[config.mk]
export PLATFORM = ihp-sg13g2
export DESIGN_NAME = iterative_divider
export DESIGN_NICKNAME = d
export VERILOG_FILES = /design/src/rtl/alu_pkg.sv /design/src/rtl/div_step.sv /design/src/rtl/iterative_divider.sv
export SDC_FILE = /design/constraint.sdc
export NUM_CORES = 1
export LEC_CHECK = 0
export BUFFER_PORTS_ARGS = -buffer_cell sg13g2_buf_2
export CORE_ASPECT_RATIO = 1.25
export CORE_MARGIN = 20
export CORE_UTILIZATION = 40
export DETAILED_ROUTE_END_ITERATION = 10
export GPL_ROUTABILITY_DRIVEN = 0
export SLEW_MARGIN = 20
export SYNTH_ARGS = -nofsm -noshare
export SYNTH_HDL_FRONTEND = slang
export SYNTH_SLANG_ARGS = --single-unit
[constraint.sdc]
create_clock -name clk -period 5.31 [get_ports clk]
set_input_delay 0.2655 -clock clk [delete_from_list [all_inputs] [get_ports clk]]
set_output_delay 0.2655 -clock clk [all_outputs]
set_load 0.05 [all_outputs]
[src/rtl/alu_pkg.sv]
// alu_pkg: shared encodings, states and constants for the iterative divider
package alu_pkg;
    localparam logic [1:0] DIV_OP_DIV  = 2'b00;
    localparam logic [1:0] DIV_OP_DIVU = 2'b01;
    localparam logic [1:0] DIV_OP_REM  = 2'b10;
    localparam logic [1:0] DIV_OP_REMU = 2'b11;
    localparam logic [31:0] INT_MIN       = 32'h8000_0000;
    localparam logic [31:0] DIV_ZERO_QUOT = 32'hFFFF_FFFF;
    typedef enum logic [1:0] {S_IDLE, S_CALC, S_FIX, S_DONE} div_state_e;
endpackage

[src/rtl/div_step.sv]
// div_step: one combinational restoring-division step
module div_step #(
    parameter int WIDTH = 32
) (
    input  logic [WIDTH-1:0] rem_i,
    input  logic             msb_i,
    input  logic [WIDTH-1:0] divisor_i,
    output logic [WIDTH-1:0] rem_o,
    output logic             qbit_o
);
    logic [WIDTH:0] sh, diff;
    assign sh     = {rem_i, msb_i};
    assign diff   = sh - {1'b0, divisor_i};
    assign qbit_o = ~diff[WIDTH];
    assign rem_o  = qbit_o ? diff[WIDTH-1:0] : sh[WIDTH-1:0];
endmodule

[src/rtl/iterative_divider.sv]
// iterative_divider: multi-cycle signed/unsigned divide and remainder unit
module iterative_divider
    import alu_pkg::*;
#(
    parameter int WIDTH = 32
) (
    input  logic             clk,
    input  logic             rst,
    input  logic             ReqValid,
    output logic             ReqReady,
    input  logic [WIDTH-1:0] Operand1,
    input  logic [WIDTH-1:0] Operand2,
    input  logic [1:0]       Op,
    input  logic             Kill,
    output logic             RespValid,
    input  logic             RespReady,
    output logic [WIDTH-1:0] Result,
    output logic             ZeroFlag,
    output logic             OverflowFlag,
    output logic             DivZeroFlag
);
    localparam int CW = $clog2(WIDTH);

    div_state_e       state_q, state_d;
    logic [CW-1:0]    cnt_q, cnt_d;
    logic [WIDTH-1:0] dvd_q, dvd_d, dvs_q, dvs_d, rem_q, rem_d, res_q, res_d;
    logic             rem_sel_q, rem_sel_d, qneg_q, qneg_d, rneg_q, rneg_d;
    logic             zero_q, zero_d, ovf_q, ovf_d, dz_q, dz_d, vld_q, vld_d;
    logic [WIDTH-1:0] step_rem, abs1, abs2, special_res, fix_q, fix_r, fix_res;
    logic             step_q, sgn, s1, s2, dz_in, ovf_in;

    div_step #(.WIDTH(WIDTH)) u_step (
        .rem_i    (rem_q),
        .msb_i    (dvd_q[WIDTH-1]),
        .divisor_i(dvs_q),
        .rem_o    (step_rem),
        .qbit_o   (step_q)
    );

    assign sgn         = (Op == DIV_OP_DIV) || (Op == DIV_OP_REM);
    assign s1          = sgn & Operand1[WIDTH-1];
    assign s2          = sgn & Operand2[WIDTH-1];
    assign abs1        = s1 ? -Operand1 : Operand1;
    assign abs2        = s2 ? -Operand2 : Operand2;
    assign dz_in       = Operand2 == '0;
    assign ovf_in      = sgn && Operand1 == INT_MIN && (&Operand2);
    assign special_res = dz_in ? (Op[1] ? Operand1 : DIV_ZERO_QUOT) : (Op[1] ? '0 : INT_MIN);
    assign fix_q       = qneg_q ? -dvd_q : dvd_q;
    assign fix_r       = rneg_q ? -rem_q : rem_q;
    assign fix_res     = rem_sel_q ? fix_r : fix_q;

    // Next-state, datapath and flag updates; Kill overrides every transition
    always_comb begin
        state_d   = state_q;
        cnt_d     = cnt_q;
        dvd_d     = dvd_q;
        dvs_d     = dvs_q;
        rem_d     = rem_q;
        res_d     = res_q;
        rem_sel_d = rem_sel_q;
        qneg_d    = qneg_q;
        rneg_d    = rneg_q;
        zero_d    = zero_q;
        ovf_d     = ovf_q;
        dz_d      = dz_q;
        case (state_q)
            S_IDLE: if (ReqValid && !Kill) begin
                rem_sel_d = Op[1];
                ovf_d     = ovf_in;
                dz_d      = dz_in;
                if (dz_in || ovf_in) begin
                    res_d   = special_res;
                    zero_d  = special_res == '0;
                    state_d = S_DONE;
                end else begin
                    dvd_d   = abs1;
                    dvs_d   = abs2;
                    qneg_d  = s1 ^ s2;
                    rneg_d  = s1;
                    rem_d   = '0;
                    cnt_d   = '1;
                    res_d   = '0;
                    zero_d  = 1'b0;
                    state_d = S_CALC;
                end
            end
            S_CALC: begin
                rem_d   = step_rem;
                dvd_d   = {dvd_q[WIDTH-2:0], step_q};
                cnt_d   = cnt_q - 1'b1;
                state_d = cnt_q == '0 ? S_FIX : S_CALC;
            end
            S_FIX: begin
                res_d   = fix_res;
                zero_d  = fix_res == '0;
                state_d = S_DONE;
            end
            default: state_d = RespReady ? S_IDLE : S_DONE;
        endcase
        if (Kill) state_d = S_IDLE;
        vld_d = state_d == S_DONE;
    end

    // State and datapath registers with synchronous reset
    always_ff @(posedge clk) begin
        if (rst) begin
            state_q   <= S_IDLE;
            cnt_q     <= '0;
            dvd_q     <= '0;
            dvs_q     <= '0;
            rem_q     <= '0;
            res_q     <= '0;
            rem_sel_q <= 1'b0;
            qneg_q    <= 1'b0;
            rneg_q    <= 1'b0;
            zero_q    <= 1'b0;
            ovf_q     <= 1'b0;
            dz_q      <= 1'b0;
            vld_q     <= 1'b0;
        end else begin
            state_q   <= state_d;
            cnt_q     <= cnt_d;
            dvd_q     <= dvd_d;
            dvs_q     <= dvs_d;
            rem_q     <= rem_d;
            res_q     <= res_d;
            rem_sel_q <= rem_sel_d;
            qneg_q    <= qneg_d;
            rneg_q    <= rneg_d;
            zero_q    <= zero_d;
            ovf_q     <= ovf_d;
            dz_q      <= dz_d;
            vld_q     <= vld_d;
        end
    end

    assign ReqReady     = state_q == S_IDLE;
    assign RespValid    = vld_q;
    assign Result       = res_q;
    assign ZeroFlag     = zero_q;
    assign OverflowFlag = ovf_q;
    assign DivZeroFlag  = dz_q;
endmodule
==> results of run 1 <==
[cell families (layout without fill, tap and decap cells)]
family | Yosys count | after routing | share of synthesized area
muxes | 19 | 19 | 0.0153
and+or+nand+nor | 739 | 739 | 0.285
DFF | 142 | 142 | 0.309
AOI/OAI and AO/OA | 407 | 407 | 0.176
xor gates and xnor gates | 150 | 150 | 0.0967
buffers and inverters | 304 | 357 | 0.118
other | 1 | 142 | 0.000322
[power groups by stage]
| stage | clock, mW | sequential (mW) | combinational [mW] |
|---|---|---|---|
| global route | 1.38 | 1.53 | 0.497 |
| detailed placement | 0 | 1.54 | 0.440 |
| floorplan | 0 | 1.51 | 0.405 |
| CTS | 1.32 | 1.53 | 0.443 |
| global placement | 0 | 1.54 | 0.433 |
| finish | 1.31 | 1.53 | 0.448 |
[routing by layer]
| metal | vias to the layer above | wire, um | GRT usage | part of all wire |
|---|---|---|---|---|
| Metal1 | 6185 | - | - | - |
| Metal2 | 5456 | 26400 | 0.217 | 0.53 |
| Metal3 | 312 | 21200 | 0.129 | 0.43 |
| Metal4 | 9 | 1940 | 0.00124 | 0.039 |
| Metal5 | - | 47 | 0 | 0.00095 |
[cell usage in the layout (no fill, tap or decap), types with 33 or more instances in the layout]
| cell | instances |
|---|---|
| inv_1 | 68 |
| buf_2 | 107 |
| nor3_1 | 61 |
| nor2_1 | 263 |
| buf_8 | 33 |
| nor2b_1 | 35 |
| xor2_1 | 56 |
| tiehi | 142 |
| a22oi_1 | 45 |
| o21ai_1 | 150 |
| xnor2_1 | 94 |
| a21oi_1 | 175 |
| nand3_1 | 36 |
| buf_1 | 132 |
| dfrbpq_1 | 142 |
| nand2b_1 | 51 |
| nand2_1 | 128 |
[state kept, by name, summed over array words and instances (netlist names)]
| signal | count |
|---|---|
| rem_q | 32 |
| qneg_q | 1 |
| dvs_q | 32 |
| dvd_q | 32 |
| OverflowFlag | 1 |
| rneg_q | 1 |
| rem_sel_q | 1 |
| Result | 32 |
| DivZeroFlag | 1 |
| state_q | 2 |
| ZeroFlag | 1 |
| cnt_q | 5 |
| RespValid | 1 |
[cell type report]
type / instances / share of cell area
clock buffers: 49 / 0.0609
repair buffers: 239 / 0.0781
multi-input cells: 1315 / 0.522
flip-flops and latches: 142 / 0.282
inverters: 55 / 0.0122
clock inverters: 14 / 0.00309
tie cells: 142 / 0.0418
[worst max path at each step]
stage	slack (ns)	end	from
final	1.89	rem_q[7]	rem_q[0]
after detailed placement	1.84	rem_q[6]	Operand1[2]
after CTS	1.90	rem_q[7]	rem_q[0]
after global routing	1.57	rem_q[7]	rem_q[0]
after global placement	1.89	rem_q[9]	Operand2[0]
after floorplan	2.79	rem_q[16]	dvd_q[31]
[worst reg2reg max path: stages (launching register included)]
cell,delay [ns]
dfrbpq_1,0.20
buf_1,0.16
nor2b_1,0.07
a221oi_1,0.17
o21ai_1,0.22
a221oi_1,0.21
or4_1,0.21
a21oi_1,0.11
or3_1,0.22
a221oi_1,0.14
buf_1,0.20
o21ai_1,0.16
and3_2,0.14
nor4_2,0.35
buf_1,0.20
buf_1,0.17
buf_1,0.21
o21ai_1,0.11
nand2_1,0.04
[stage by stage]
step                std cells  area [um^2]
CTS                      1956        24700
finish                   1956        24700
global route             1956        24700
global placement         1893        23100
detailed placement       1893        23100
floorplan                1903        23500
==> metrics.cfg, run 1 <==
[power]
internal-power_mw=2.57
p_leak_nw=2000
switching_share=0.217
finalPower_mw=3.28
ir_drop_mv=3.19
p_comb_frac=0.136
p_switching_mw=0.713
power_frac_clock=0.398
power_density_nw_per_um2=133
sequentialPowerShare=0.466

[finish]
nFillCells=3502
fin_util=0.447
seq_area_um2=6960
multi_input_area_um2=12900
antenna_cells=0
nets=2015
area_growth_pct=9.66
layout-drive-gt1-share=0.0920

[logic_synthesis]
yosysWarnings=1
synthesis.area_um2=22500
yosysTopAreaCell=dfrbpq_1
ys_ff_latch=142
synthFlopType=dfrbpq_1
synth_commonest_cells=263 x nor2_1, 175 x a21oi_1, 165 x buf_1
yosys.cell_types.count=39
postSynthCellCount=1762
yosysMostFrequentCell=nor2_1
synth_area_leaders=dfrbpq_1 31%, nor2_1 8.5%, a21oi_1 7.1%, xnor2_1 6.1%, o21ai_1 6.0%
synth-seq-area-share=0.309
syn_area_per_cell_um2=12.8
synth_top_area_frac=0.309

[setup_path]
reg2reg_to=rem_q[7]
path_depth=18
crit_buf_inv=5
rr_startpoint=rem_q[0]
arrival_ns=3.68
worstSetupPathType=flip-flop to flip-flop
crit_slowest_cell=nor4_2
path_delay_family=compound AO/OA/AOI/OAI gates
crit_top_cell=buf_1
critPathMaxFanout=8
reg2reg_depth=18
crit_path_cell_trace=buf_1 > nor2b_1 > a221oi_1 > o21ai_1 > a221oi_1 > or4_1 > a21oi_1 > or3_1 > a221oi_1 > buf_1 > o21ai_1 > and3_2 > nor4_2 > buf_1 > buf_1 > buf_1 > o21ai_1 > nand2_1
max_stage_delay_ns=0.35
r2r_slack_ns=1.89
crit_path_start_kind=flip-flop
required_ns=5.57
endpoint_kind=flip-flop

[timing]
slew_viol_final=0
max_slew_margin=0.818
tightest_slew_ns=0.457
timing.final.crit_share=0.645
post-route-min-period_ns=3.42
tns_ns=0
rsz0062_at_grt=false
hold-worst-slack_ns=0.0464
hold_violations=0
finClkSkew_ns=0.00908
setup_ws_ns=1.89
max_freq_ghz=0.292
setup_viol=0
drv_fanout=1

[clock_tree]
clk_latency_ns=0.38
root_buffer=buf_8
clock_tree.buffer_depth=3
htree_levels=5
numCtsBuffers=49
cts_setup_buffers=0
path_clk_slew_ns=0.03
cts_tree=done
cts_resized=0
ctsHoldBuffers=0
clock-sinks=142

[run]
maxCapViolations=0

[worst_hold_path]
hold_class=input pin to flip-flop
hold_depth=2
min_from=Kill
hold_end=state_q[0]

[placement]
numPortBuffers=107
pre_cts_slack_ns=1.84
dpl.hpwl_mm=40.5

[global_routing]
gr-total-overflow=0
grt_pass1_vias=11633
grt.total_usage=0.0842
grt_max_degree=17
grt_pass1_wl_mm=77.3
grt_antenna_before_repair=0

[detailed_routing]
drt_iter0_drc=650
firstDrtPassIters=5
vias=11962
routedWlPerCell_um=25.3
avgViaCountPerCell=6.12
antenna_left=0
totalWireLength_mm=49.6
drc=0

[status]
violations=fanout limit
outcome=finished with violations

[die]
nWellTaps=0
start_util=0.408
rows=69
die_width_um=252
die_y_um=305
core_um2=55200
design.die.area_um2=77000
pin_count=108

(Power assumes the default switching activity.)
==> run 2, diff against run 1 <==
ABC_AREA = 1   (was unset)
clock period = 2.8 ns   (was 5.31 ns; I/O delays follow)
==> run 2 against run 1 <==
Against the previous run: the flow finishes with violations (fanout limit, setup timing); via count rose by 21%; clock power grew 90%; sequential power is 92% higher; combinational power grew to 3.2 times the previous value; cell area up 20%; hold slack worse by 0.0079 ns; cell count grew 27%; maximum frequency increased by 7.9%; area after synthesis decreased by 3.1%; register-to-register slack lost 2.3 ns; critical path depth is 19 higher; power rose by 110%; largest cell class unchanged.
==> metrics.cfg, run 2 <==
[status]
outcome=finished with violations  ; unchanged
violations=fanout limit, setup timing  ; was fanout limit

[logic_synthesis]
yosysWarnings=1  ; unchanged
synthesis.area_um2=21800  ; was 22500 um^2
synth_commonest_cells=218 x a21oi_1, 173 x inv_1, 169 x nor2_1  ; was 263 x nor2_1, 175 x a21oi_1, 165 x buf_1
synth_top_area_frac=0.319  ; was 0.309
ys_ff_latch=142  ; unchanged
yosys.cell_types.count=36  ; was 39
synth_area_leaders=dfrbpq_1 32%, a21oi_1 9.1%, o21ai_1 6.8%, nor2_1 5.6%, nand2_1 5.5%  ; was dfrbpq_1 31%, nor2_1 8.5%, a21oi_1 7.1%, xnor2_1 6.1%, o21ai_1 6.0%
synthFlopType=dfrbpq_1  ; unchanged
postSynthCellCount=1704  ; was 1762
synth-seq-area-share=0.319  ; was 0.309
syn_area_per_cell_um2=12.8  ; about the same
yosysMostFrequentCell=a21oi_1  ; was nor2_1
yosysTopAreaCell=dfrbpq_1  ; unchanged

[die]
start_util=0.407  ; was 0.408
design.die.area_um2=74900  ; was 77000 um^2
core_um2=53500  ; was 55200 um^2
rows=68  ; was 69
die_width_um=249  ; was 252 um
pin_count=108  ; unchanged
die_y_um=301  ; was 305 um
nWellTaps=0  ; unchanged

[timing]
setup_ws_ns=-0.373  ; was 1.89 ns
hold_violations=0  ; unchanged
setup_viol=39  ; was 0
rsz0062_at_grt=true  ; was false
hold-worst-slack_ns=0.0385  ; was 0.0464 ns
timing.final.crit_share=1.13  ; was 0.645
post-route-min-period_ns=3.17  ; was 3.42 ns
max_freq_ghz=0.315  ; was 0.292 GHz
max_slew_margin=0.857  ; was 0.818
drv_fanout=1  ; unchanged
tightest_slew_ns=0.357  ; was 0.457 ns
slew_viol_final=0  ; unchanged
finClkSkew_ns=0.00867  ; was 0.00908 ns

[global_routing]
gr-total-overflow=0  ; unchanged
grt_pass1_wl_mm=89.4  ; was 77.3 mm
grt_pass1_vias=13207  ; was 11.6k
grt_max_degree=17  ; unchanged
grt_antenna_before_repair=0  ; unchanged
grt.total_usage=0.103  ; was 0.0842

[finish]
final_cell_mix=502 x buf_1, 188 x a21oi_1, 179 x inv_1, 163 x o21ai_1, 142 x tiehi  ; was 263 x nor2_1, 175 x a21oi_1, 150 x o21ai_1, 142 x dfrbpq_1, 142 x tiehi
fin_util=0.552  ; was 0.447
antenna_cells=0  ; unchanged
final_common_cell=buf_1  ; was nor2_1
nets=2539  ; was 2015
area_growth_pct=35.5  ; was 9.66%
layout-drive-gt1-share=0.203  ; was 0.0920

[clock_tree]
clock-sinks=142  ; unchanged
htree_levels=5  ; unchanged
cts_tree=done  ; unchanged
clk_latency_ns=0.38  ; about the same
clock_tree.buffer_depth=3  ; unchanged
numCtsBuffers=49  ; unchanged
root_buffer=buf_8  ; unchanged
path_clk_slew_ns=0.03  ; about the same

[detailed_routing]
totalWireLength_mm=61.0  ; was 49.6 mm
drc=0  ; unchanged
antenna_left=0  ; unchanged
avgViaCountPerCell=5.82  ; was 6.12
firstDrtPassIters=5  ; unchanged
vias=14427  ; was 12.0k
wl_metal2_mm=32.7  ; was 26.4 mm
dr_wl_metal3_mm=23.2  ; was 21.2 mm
drt_iter0_drc=967  ; was 650
routedWlPerCell_um=24.6  ; was 25.3 um
wl_metal4_mm=5.15  ; was 1.94 mm

[setup_path]
endpoint_kind=flip-flop  ; unchanged
critPathMaxFanout=3  ; was 8
max_stage_delay_ns=0.19  ; was 0.35 ns
worstSetupPathType=flip-flop to flip-flop  ; unchanged
reg2reg_depth=37  ; was 18
required_ns=3.04  ; was 5.57 ns
crit_path_start_kind=flip-flop  ; unchanged
crit_slowest_cell=dfrbpq_2  ; was nor4_2
arrival_ns=3.42  ; was 3.68 ns
crit_top_cell=buf_1  ; unchanged

[placement]
dpl.hpwl_mm=45.3  ; was 40.5 mm
pre_cts_slack_ns=-0.413  ; was 1.84 ns
numPortBuffers=107  ; unchanged

[power]
p_leak_nw=1680  ; was 2000 nW
finalPower_mw=6.86  ; was 3.28 mW
ir_drop_mv=8.27  ; was 3.19 mV
power_density_nw_per_um2=232  ; was 133 nW/um^2

[worst_hold_path]
hold_class=input pin to flip-flop  ; unchanged
hold_depth=3  ; was 2

[run]
maxCapViolations=0  ; unchanged

## run 2: cell count changes after synthesis, moves of 36 or more
cell and delta:
a21oi_2 +58, a21oi_1 +43, xor2_1 -44, nand3_1 +75
buf_1 -103, inv_1 +119, nor2_1 -94, nand2_2 +43
buf_2 -42, nand2_1 +36
## run 2: cells by family after synthesis
| family | synth area share |
|---|---|
| flip-flops | 0.319 |
| other | 0.000333 |
| AO/OA/AOI/OAI | 0.235 |
| XOR/XNOR | 0.0479 |
| AND/OR/NAND/NOR | 0.269 |
| buffers and inverters | 0.129 |
## run 2: cell type report
| cell class | count | area (um^2) |
|---|---|---|
| fill | 3118 | 24000 |
| multi-input combinational | 1262 | 12500 |
| sequential | 142 | 6960 |
| timing repair buffer | 683 | 6300 |
| clock buffer | 49 | 1500 |
| inverter | 188 | 1150 |
| tie | 142 | 1030 |
| clock inverter | 14 | 76.2 |
## run 2: per-stage QoR
stage	setup TNS, ns	instances	instance area, um^2
2_1_floorplan	-9.79	1845	22900
3_3_place_gp	-30.26	2163	24800
3_5_place_dp	-39.11	2163	24800
4_1_cts	-0.203	2425	28100
5_1_grt	-16.60	2480	29600
6_report	-3.49	2480	29600
## run 2: per-layer routing
metal | vias up | track usage | part of all wire
Metal5 | - | 0 | 0.00028
Metal4 | 4 | 0.0100 | 0.084
Metal3 | 710 | 0.141 | 0.38
Metal2 | 6506 | 0.275 | 0.54
Metal1 | 7207 | - | -
## run 2: timing repair
| item | in CTS | in global routing |
|---|---|---|
| pin swaps | 19 | 75 |
| hold endpoints to repair | 16 | 1 |
| setup buffers | 189 | 96 |
| hold buffers | 11 | 1 |
| endpoints found under the setup margin | 39 | 139 |
| gates resized for setup | 29 | 162 |
## run 2: power by group
| part | total [mW] | switching [mW] | internal (mW) |
|---|---|---|---|
| registers | 2.94 | 0.0736 | 2.87 |
| logic | 1.43 | 0.780 | 0.645 |
| clock network | 2.49 | 0.783 | 1.71 |
## run 2: worst paths after layout
check                from   endpoint  slack, ns
max              rem_q[1]  rem_q[11]      -0.37
min          Operand2[15]  dvs_q[15]       0.04
max reg2reg      rem_q[1]  rem_q[11]      -0.37
min reg2reg     dvs_q[24]  dvs_q[24]       0.31
## run 2: critical path: cells and delay by family (launching register included)
kind	cells	cell delay (ns)
buffers and inverters	23	1.63
AOI/OAI and AO/OA	3	0.16
and+or+nand+nor	11	1.07
DFF	1	0.19
==> run 3, diff against run 2 <==
SKIP_LAST_GASP = 1   (was unset)
==> run 3 against run 2 <==
Against the previous run: the run still ends with fanout limit, setup timing unresolved; clock power hardly changed; count of clock-buffer cells in the layout stayed put; cell count stayed put; highest routed layer is now Metal4; maximum frequency is 1.6% higher; worst setup slack better by 0.049 ns; non-clock buffer count stayed put; clock skew hardly changed; die area stayed put; flip-flop and latch count stayed put; sequential share of layout area hardly changed; sequential power hardly changed; critical path type unchanged; largest power group unchanged.
==> metrics.cfg, run 3 (synthesis gave the netlist of run 2 again) <==
[worst_hold_path]
hold_class=input pin to flip-flop  ; unchanged

[finish]
fin_util=0.551  ; was 0.552
multi_input_area_um2=12500  ; about the same
final_common_cell=buf_1  ; unchanged
nets=2539  ; unchanged
area_growth_pct=35.3  ; was 35.5%
antenna_cells=0  ; unchanged
seq_area_um2=6960  ; unchanged
final_cell_mix=505 x buf_1, 190 x a21oi_1, 180 x inv_1, 163 x o21ai_1, 143 x nor2_1  ; was 502 x buf_1, 188 x a21oi_1, 179 x inv_1, 163 x o21ai_1, 142 x tiehi
layout-drive-gt1-share=0.198  ; was 0.203
nFillCells=3128  ; was 3118

[detailed_routing]
totalWireLength_mm=61.0  ; about the same
antenna_left=0  ; unchanged
routedWlPerCell_um=24.6  ; about the same
drt_iter0_drc=1026  ; was 967
wl_metal2_mm=32.4  ; was 32.7 mm
firstDrtPassIters=5  ; unchanged
vias=14494  ; was 14.4k
avgViaCountPerCell=5.84  ; was 5.82
wl_metal4_mm=5.34  ; was 5.15 mm
drc=0  ; unchanged
dr_wl_metal3_mm=23.2  ; about the same

[die]
core_um2=53500  ; unchanged
pin_count=108  ; unchanged
die_y_um=301  ; unchanged
nWellTaps=0  ; unchanged
design.die.area_um2=74900  ; unchanged
rows=68  ; unchanged
die_width_um=249  ; unchanged
start_util=0.407  ; unchanged

[setup_path]
reg2reg_depth=37  ; unchanged
required_ns=3.04  ; about the same
reg2reg_to=rem_q[11]  ; unchanged
crit_path_start_kind=flip-flop  ; unchanged
crit_top_cell=buf_1  ; unchanged
r2r_slack_ns=-0.32  ; was -0.37 ns
max_stage_delay_ns=0.19  ; about the same
crit_slowest_cell=dfrbpq_2  ; unchanged
worstSetupPathType=flip-flop to flip-flop  ; unchanged
rr_startpoint=rem_q[1]  ; unchanged
crit_path_start=rem_q[1]  ; unchanged
critPathMaxFanout=3  ; unchanged
endpoint_kind=flip-flop  ; unchanged
crit_end=rem_q[11]  ; unchanged
arrival_ns=3.37  ; was 3.42 ns

[clock_tree]
root_buffer=buf_8  ; unchanged
cts_tree=done  ; unchanged
clk_latency_ns=0.38  ; about the same
htree_levels=5  ; unchanged
numCtsBuffers=49  ; unchanged
path_clk_slew_ns=0.03  ; about the same
clock-sinks=142  ; unchanged
clock_tree.buffer_depth=3  ; unchanged

[timing]
max_freq_ghz=0.320  ; was 0.315 GHz
drv_fanout=1  ; unchanged
post-route-min-period_ns=3.12  ; was 3.17 ns
hold_violations=0  ; unchanged
hold-worst-slack_ns=0.0360  ; was 0.0385 ns
setup_viol=39  ; unchanged
slew_viol_final=0  ; unchanged
rsz0062_at_grt=true  ; unchanged
setup_ws_ns=-0.324  ; was -0.373 ns
finClkSkew_ns=0.00899  ; was 0.00867 ns
max_slew_margin=0.860  ; was 0.857
timing.final.crit_share=1.12  ; was 1.13
tightest_slew_ns=0.352  ; was 0.357 ns

[power]
p_leak_nw=1680  ; about the same
finalPower_mw=6.85  ; was 6.86 mW
ir_drop_mv=8.23  ; was 8.27 mV
power_density_nw_per_um2=232  ; about the same

[global_routing]
gr-total-overflow=0  ; unchanged
grt_pass1_wl_mm=89.4  ; unchanged
grt.total_usage=0.103  ; unchanged
grt_antenna_before_repair=0  ; unchanged
grt_pass1_vias=13207  ; unchanged
grt_max_degree=17  ; unchanged

[run]
maxCapViolations=0  ; unchanged

[status]
outcome=finished with violations  ; unchanged
violations=fanout limit, setup timing  ; unchanged

[placement]
numPortBuffers=107  ; unchanged
dpl.hpwl_mm=45.3  ; unchanged

==> run 3: changes by cell type in the layout (fill, tap and decap cells not counted) <==
cell | before | now
inv_2 | 15 | 14
nor2_1 | 138 | 143
buf_2 | 125 | 123
nor2_2 | 62 | 57
a21oi_2 | 88 | 86
buf_1 | 502 | 505
buf_8 | 54 | 53
inv_1 | 179 | 180
a21oi_1 | 188 | 190
==> run 3: worst min path at each step <==
stage	from	to	slack, ns	cells past startpoint
2_1_floorplan	Kill	state_q[1]	0.20	1
3_3_place_gp	Kill	state_q[1]	0.29	2
3_5_place_dp	Kill	state_q[1]	0.29	2
4_1_cts	Operand2[14]	dvs_q[14]	0.006	3
5_1_grt	Operand2[15]	dvs_q[15]	0.01	3
6_report	Operand2[15]	dvs_q[15]	0.04	3
==> run 3: routing by layer <==
layer | GRT usage | vias up | share of wire
Metal1 | - | 7209 | -
Metal2 | 0.275 | 6549 | 0.53
Metal3 | 0.141 | 736 | 0.38
Metal4 | 0.0100 | 0 | 0.088
Metal5 | 0 | - | 0
==> run 3: worst max-delay path: cells and delay by family (launching register included) <==
family / cells / cell delay [ns]
AO/OA/AOI/OAI: 3 / 0.15
AND/OR/NAND/NOR: 11 / 1.07
flip-flops: 1 / 0.19
buffers and inverters: 23 / 1.58
==> run 3: timing repair <==
| item | CTS | global route |
|---|---|---|
| gates resized for setup | 28 | 151 |
| endpoints found under the hold margin | 16 | 1 |
| setup buffers | 189 | 96 |
| hold buffers | 11 | 1 |
| pin swaps | 19 | 75 |
| endpoints found under the setup margin | 39 | 139 |
==> run 3: final cells by class <==
cell class / instances / share of cell area
Sequential cell: 142 / 0.236
Clock inverter: 14 / 0.00258
Inverter: 188 / 0.0390
Timing Repair Buffer: 683 / 0.213
Tie cell: 142 / 0.0349
Clock buffer: 49 / 0.0510
Multi-Input combinational cell: 1262 / 0.424
==> run 3: per-stage QoR <==
stage / instance area (um^2) / cells / setup slack, ns / setup TNS, ns
after floorplan: 22900 / 1845 / -0.127 / -9.79
after global placement: 24800 / 2163 / -0.370 / -30.26
after detailed placement: 24800 / 2163 / -0.413 / -39.11
after CTS: 28100 / 2425 / -0.0952 / -0.203
after global routing: 29500 / 2480 / -0.506 / -16.60
final: 29500 / 2480 / -0.324 / -3.17
==> run 3: power by group <==
part / internal [mW] / switching (mW) / total (mW)
clock network: 1.71 / 0.784 / 2.49
logic: 0.639 / 0.776 / 1.42
registers: 2.87 / 0.0739 / 2.94
total: 5.22 / 1.63 / 6.85
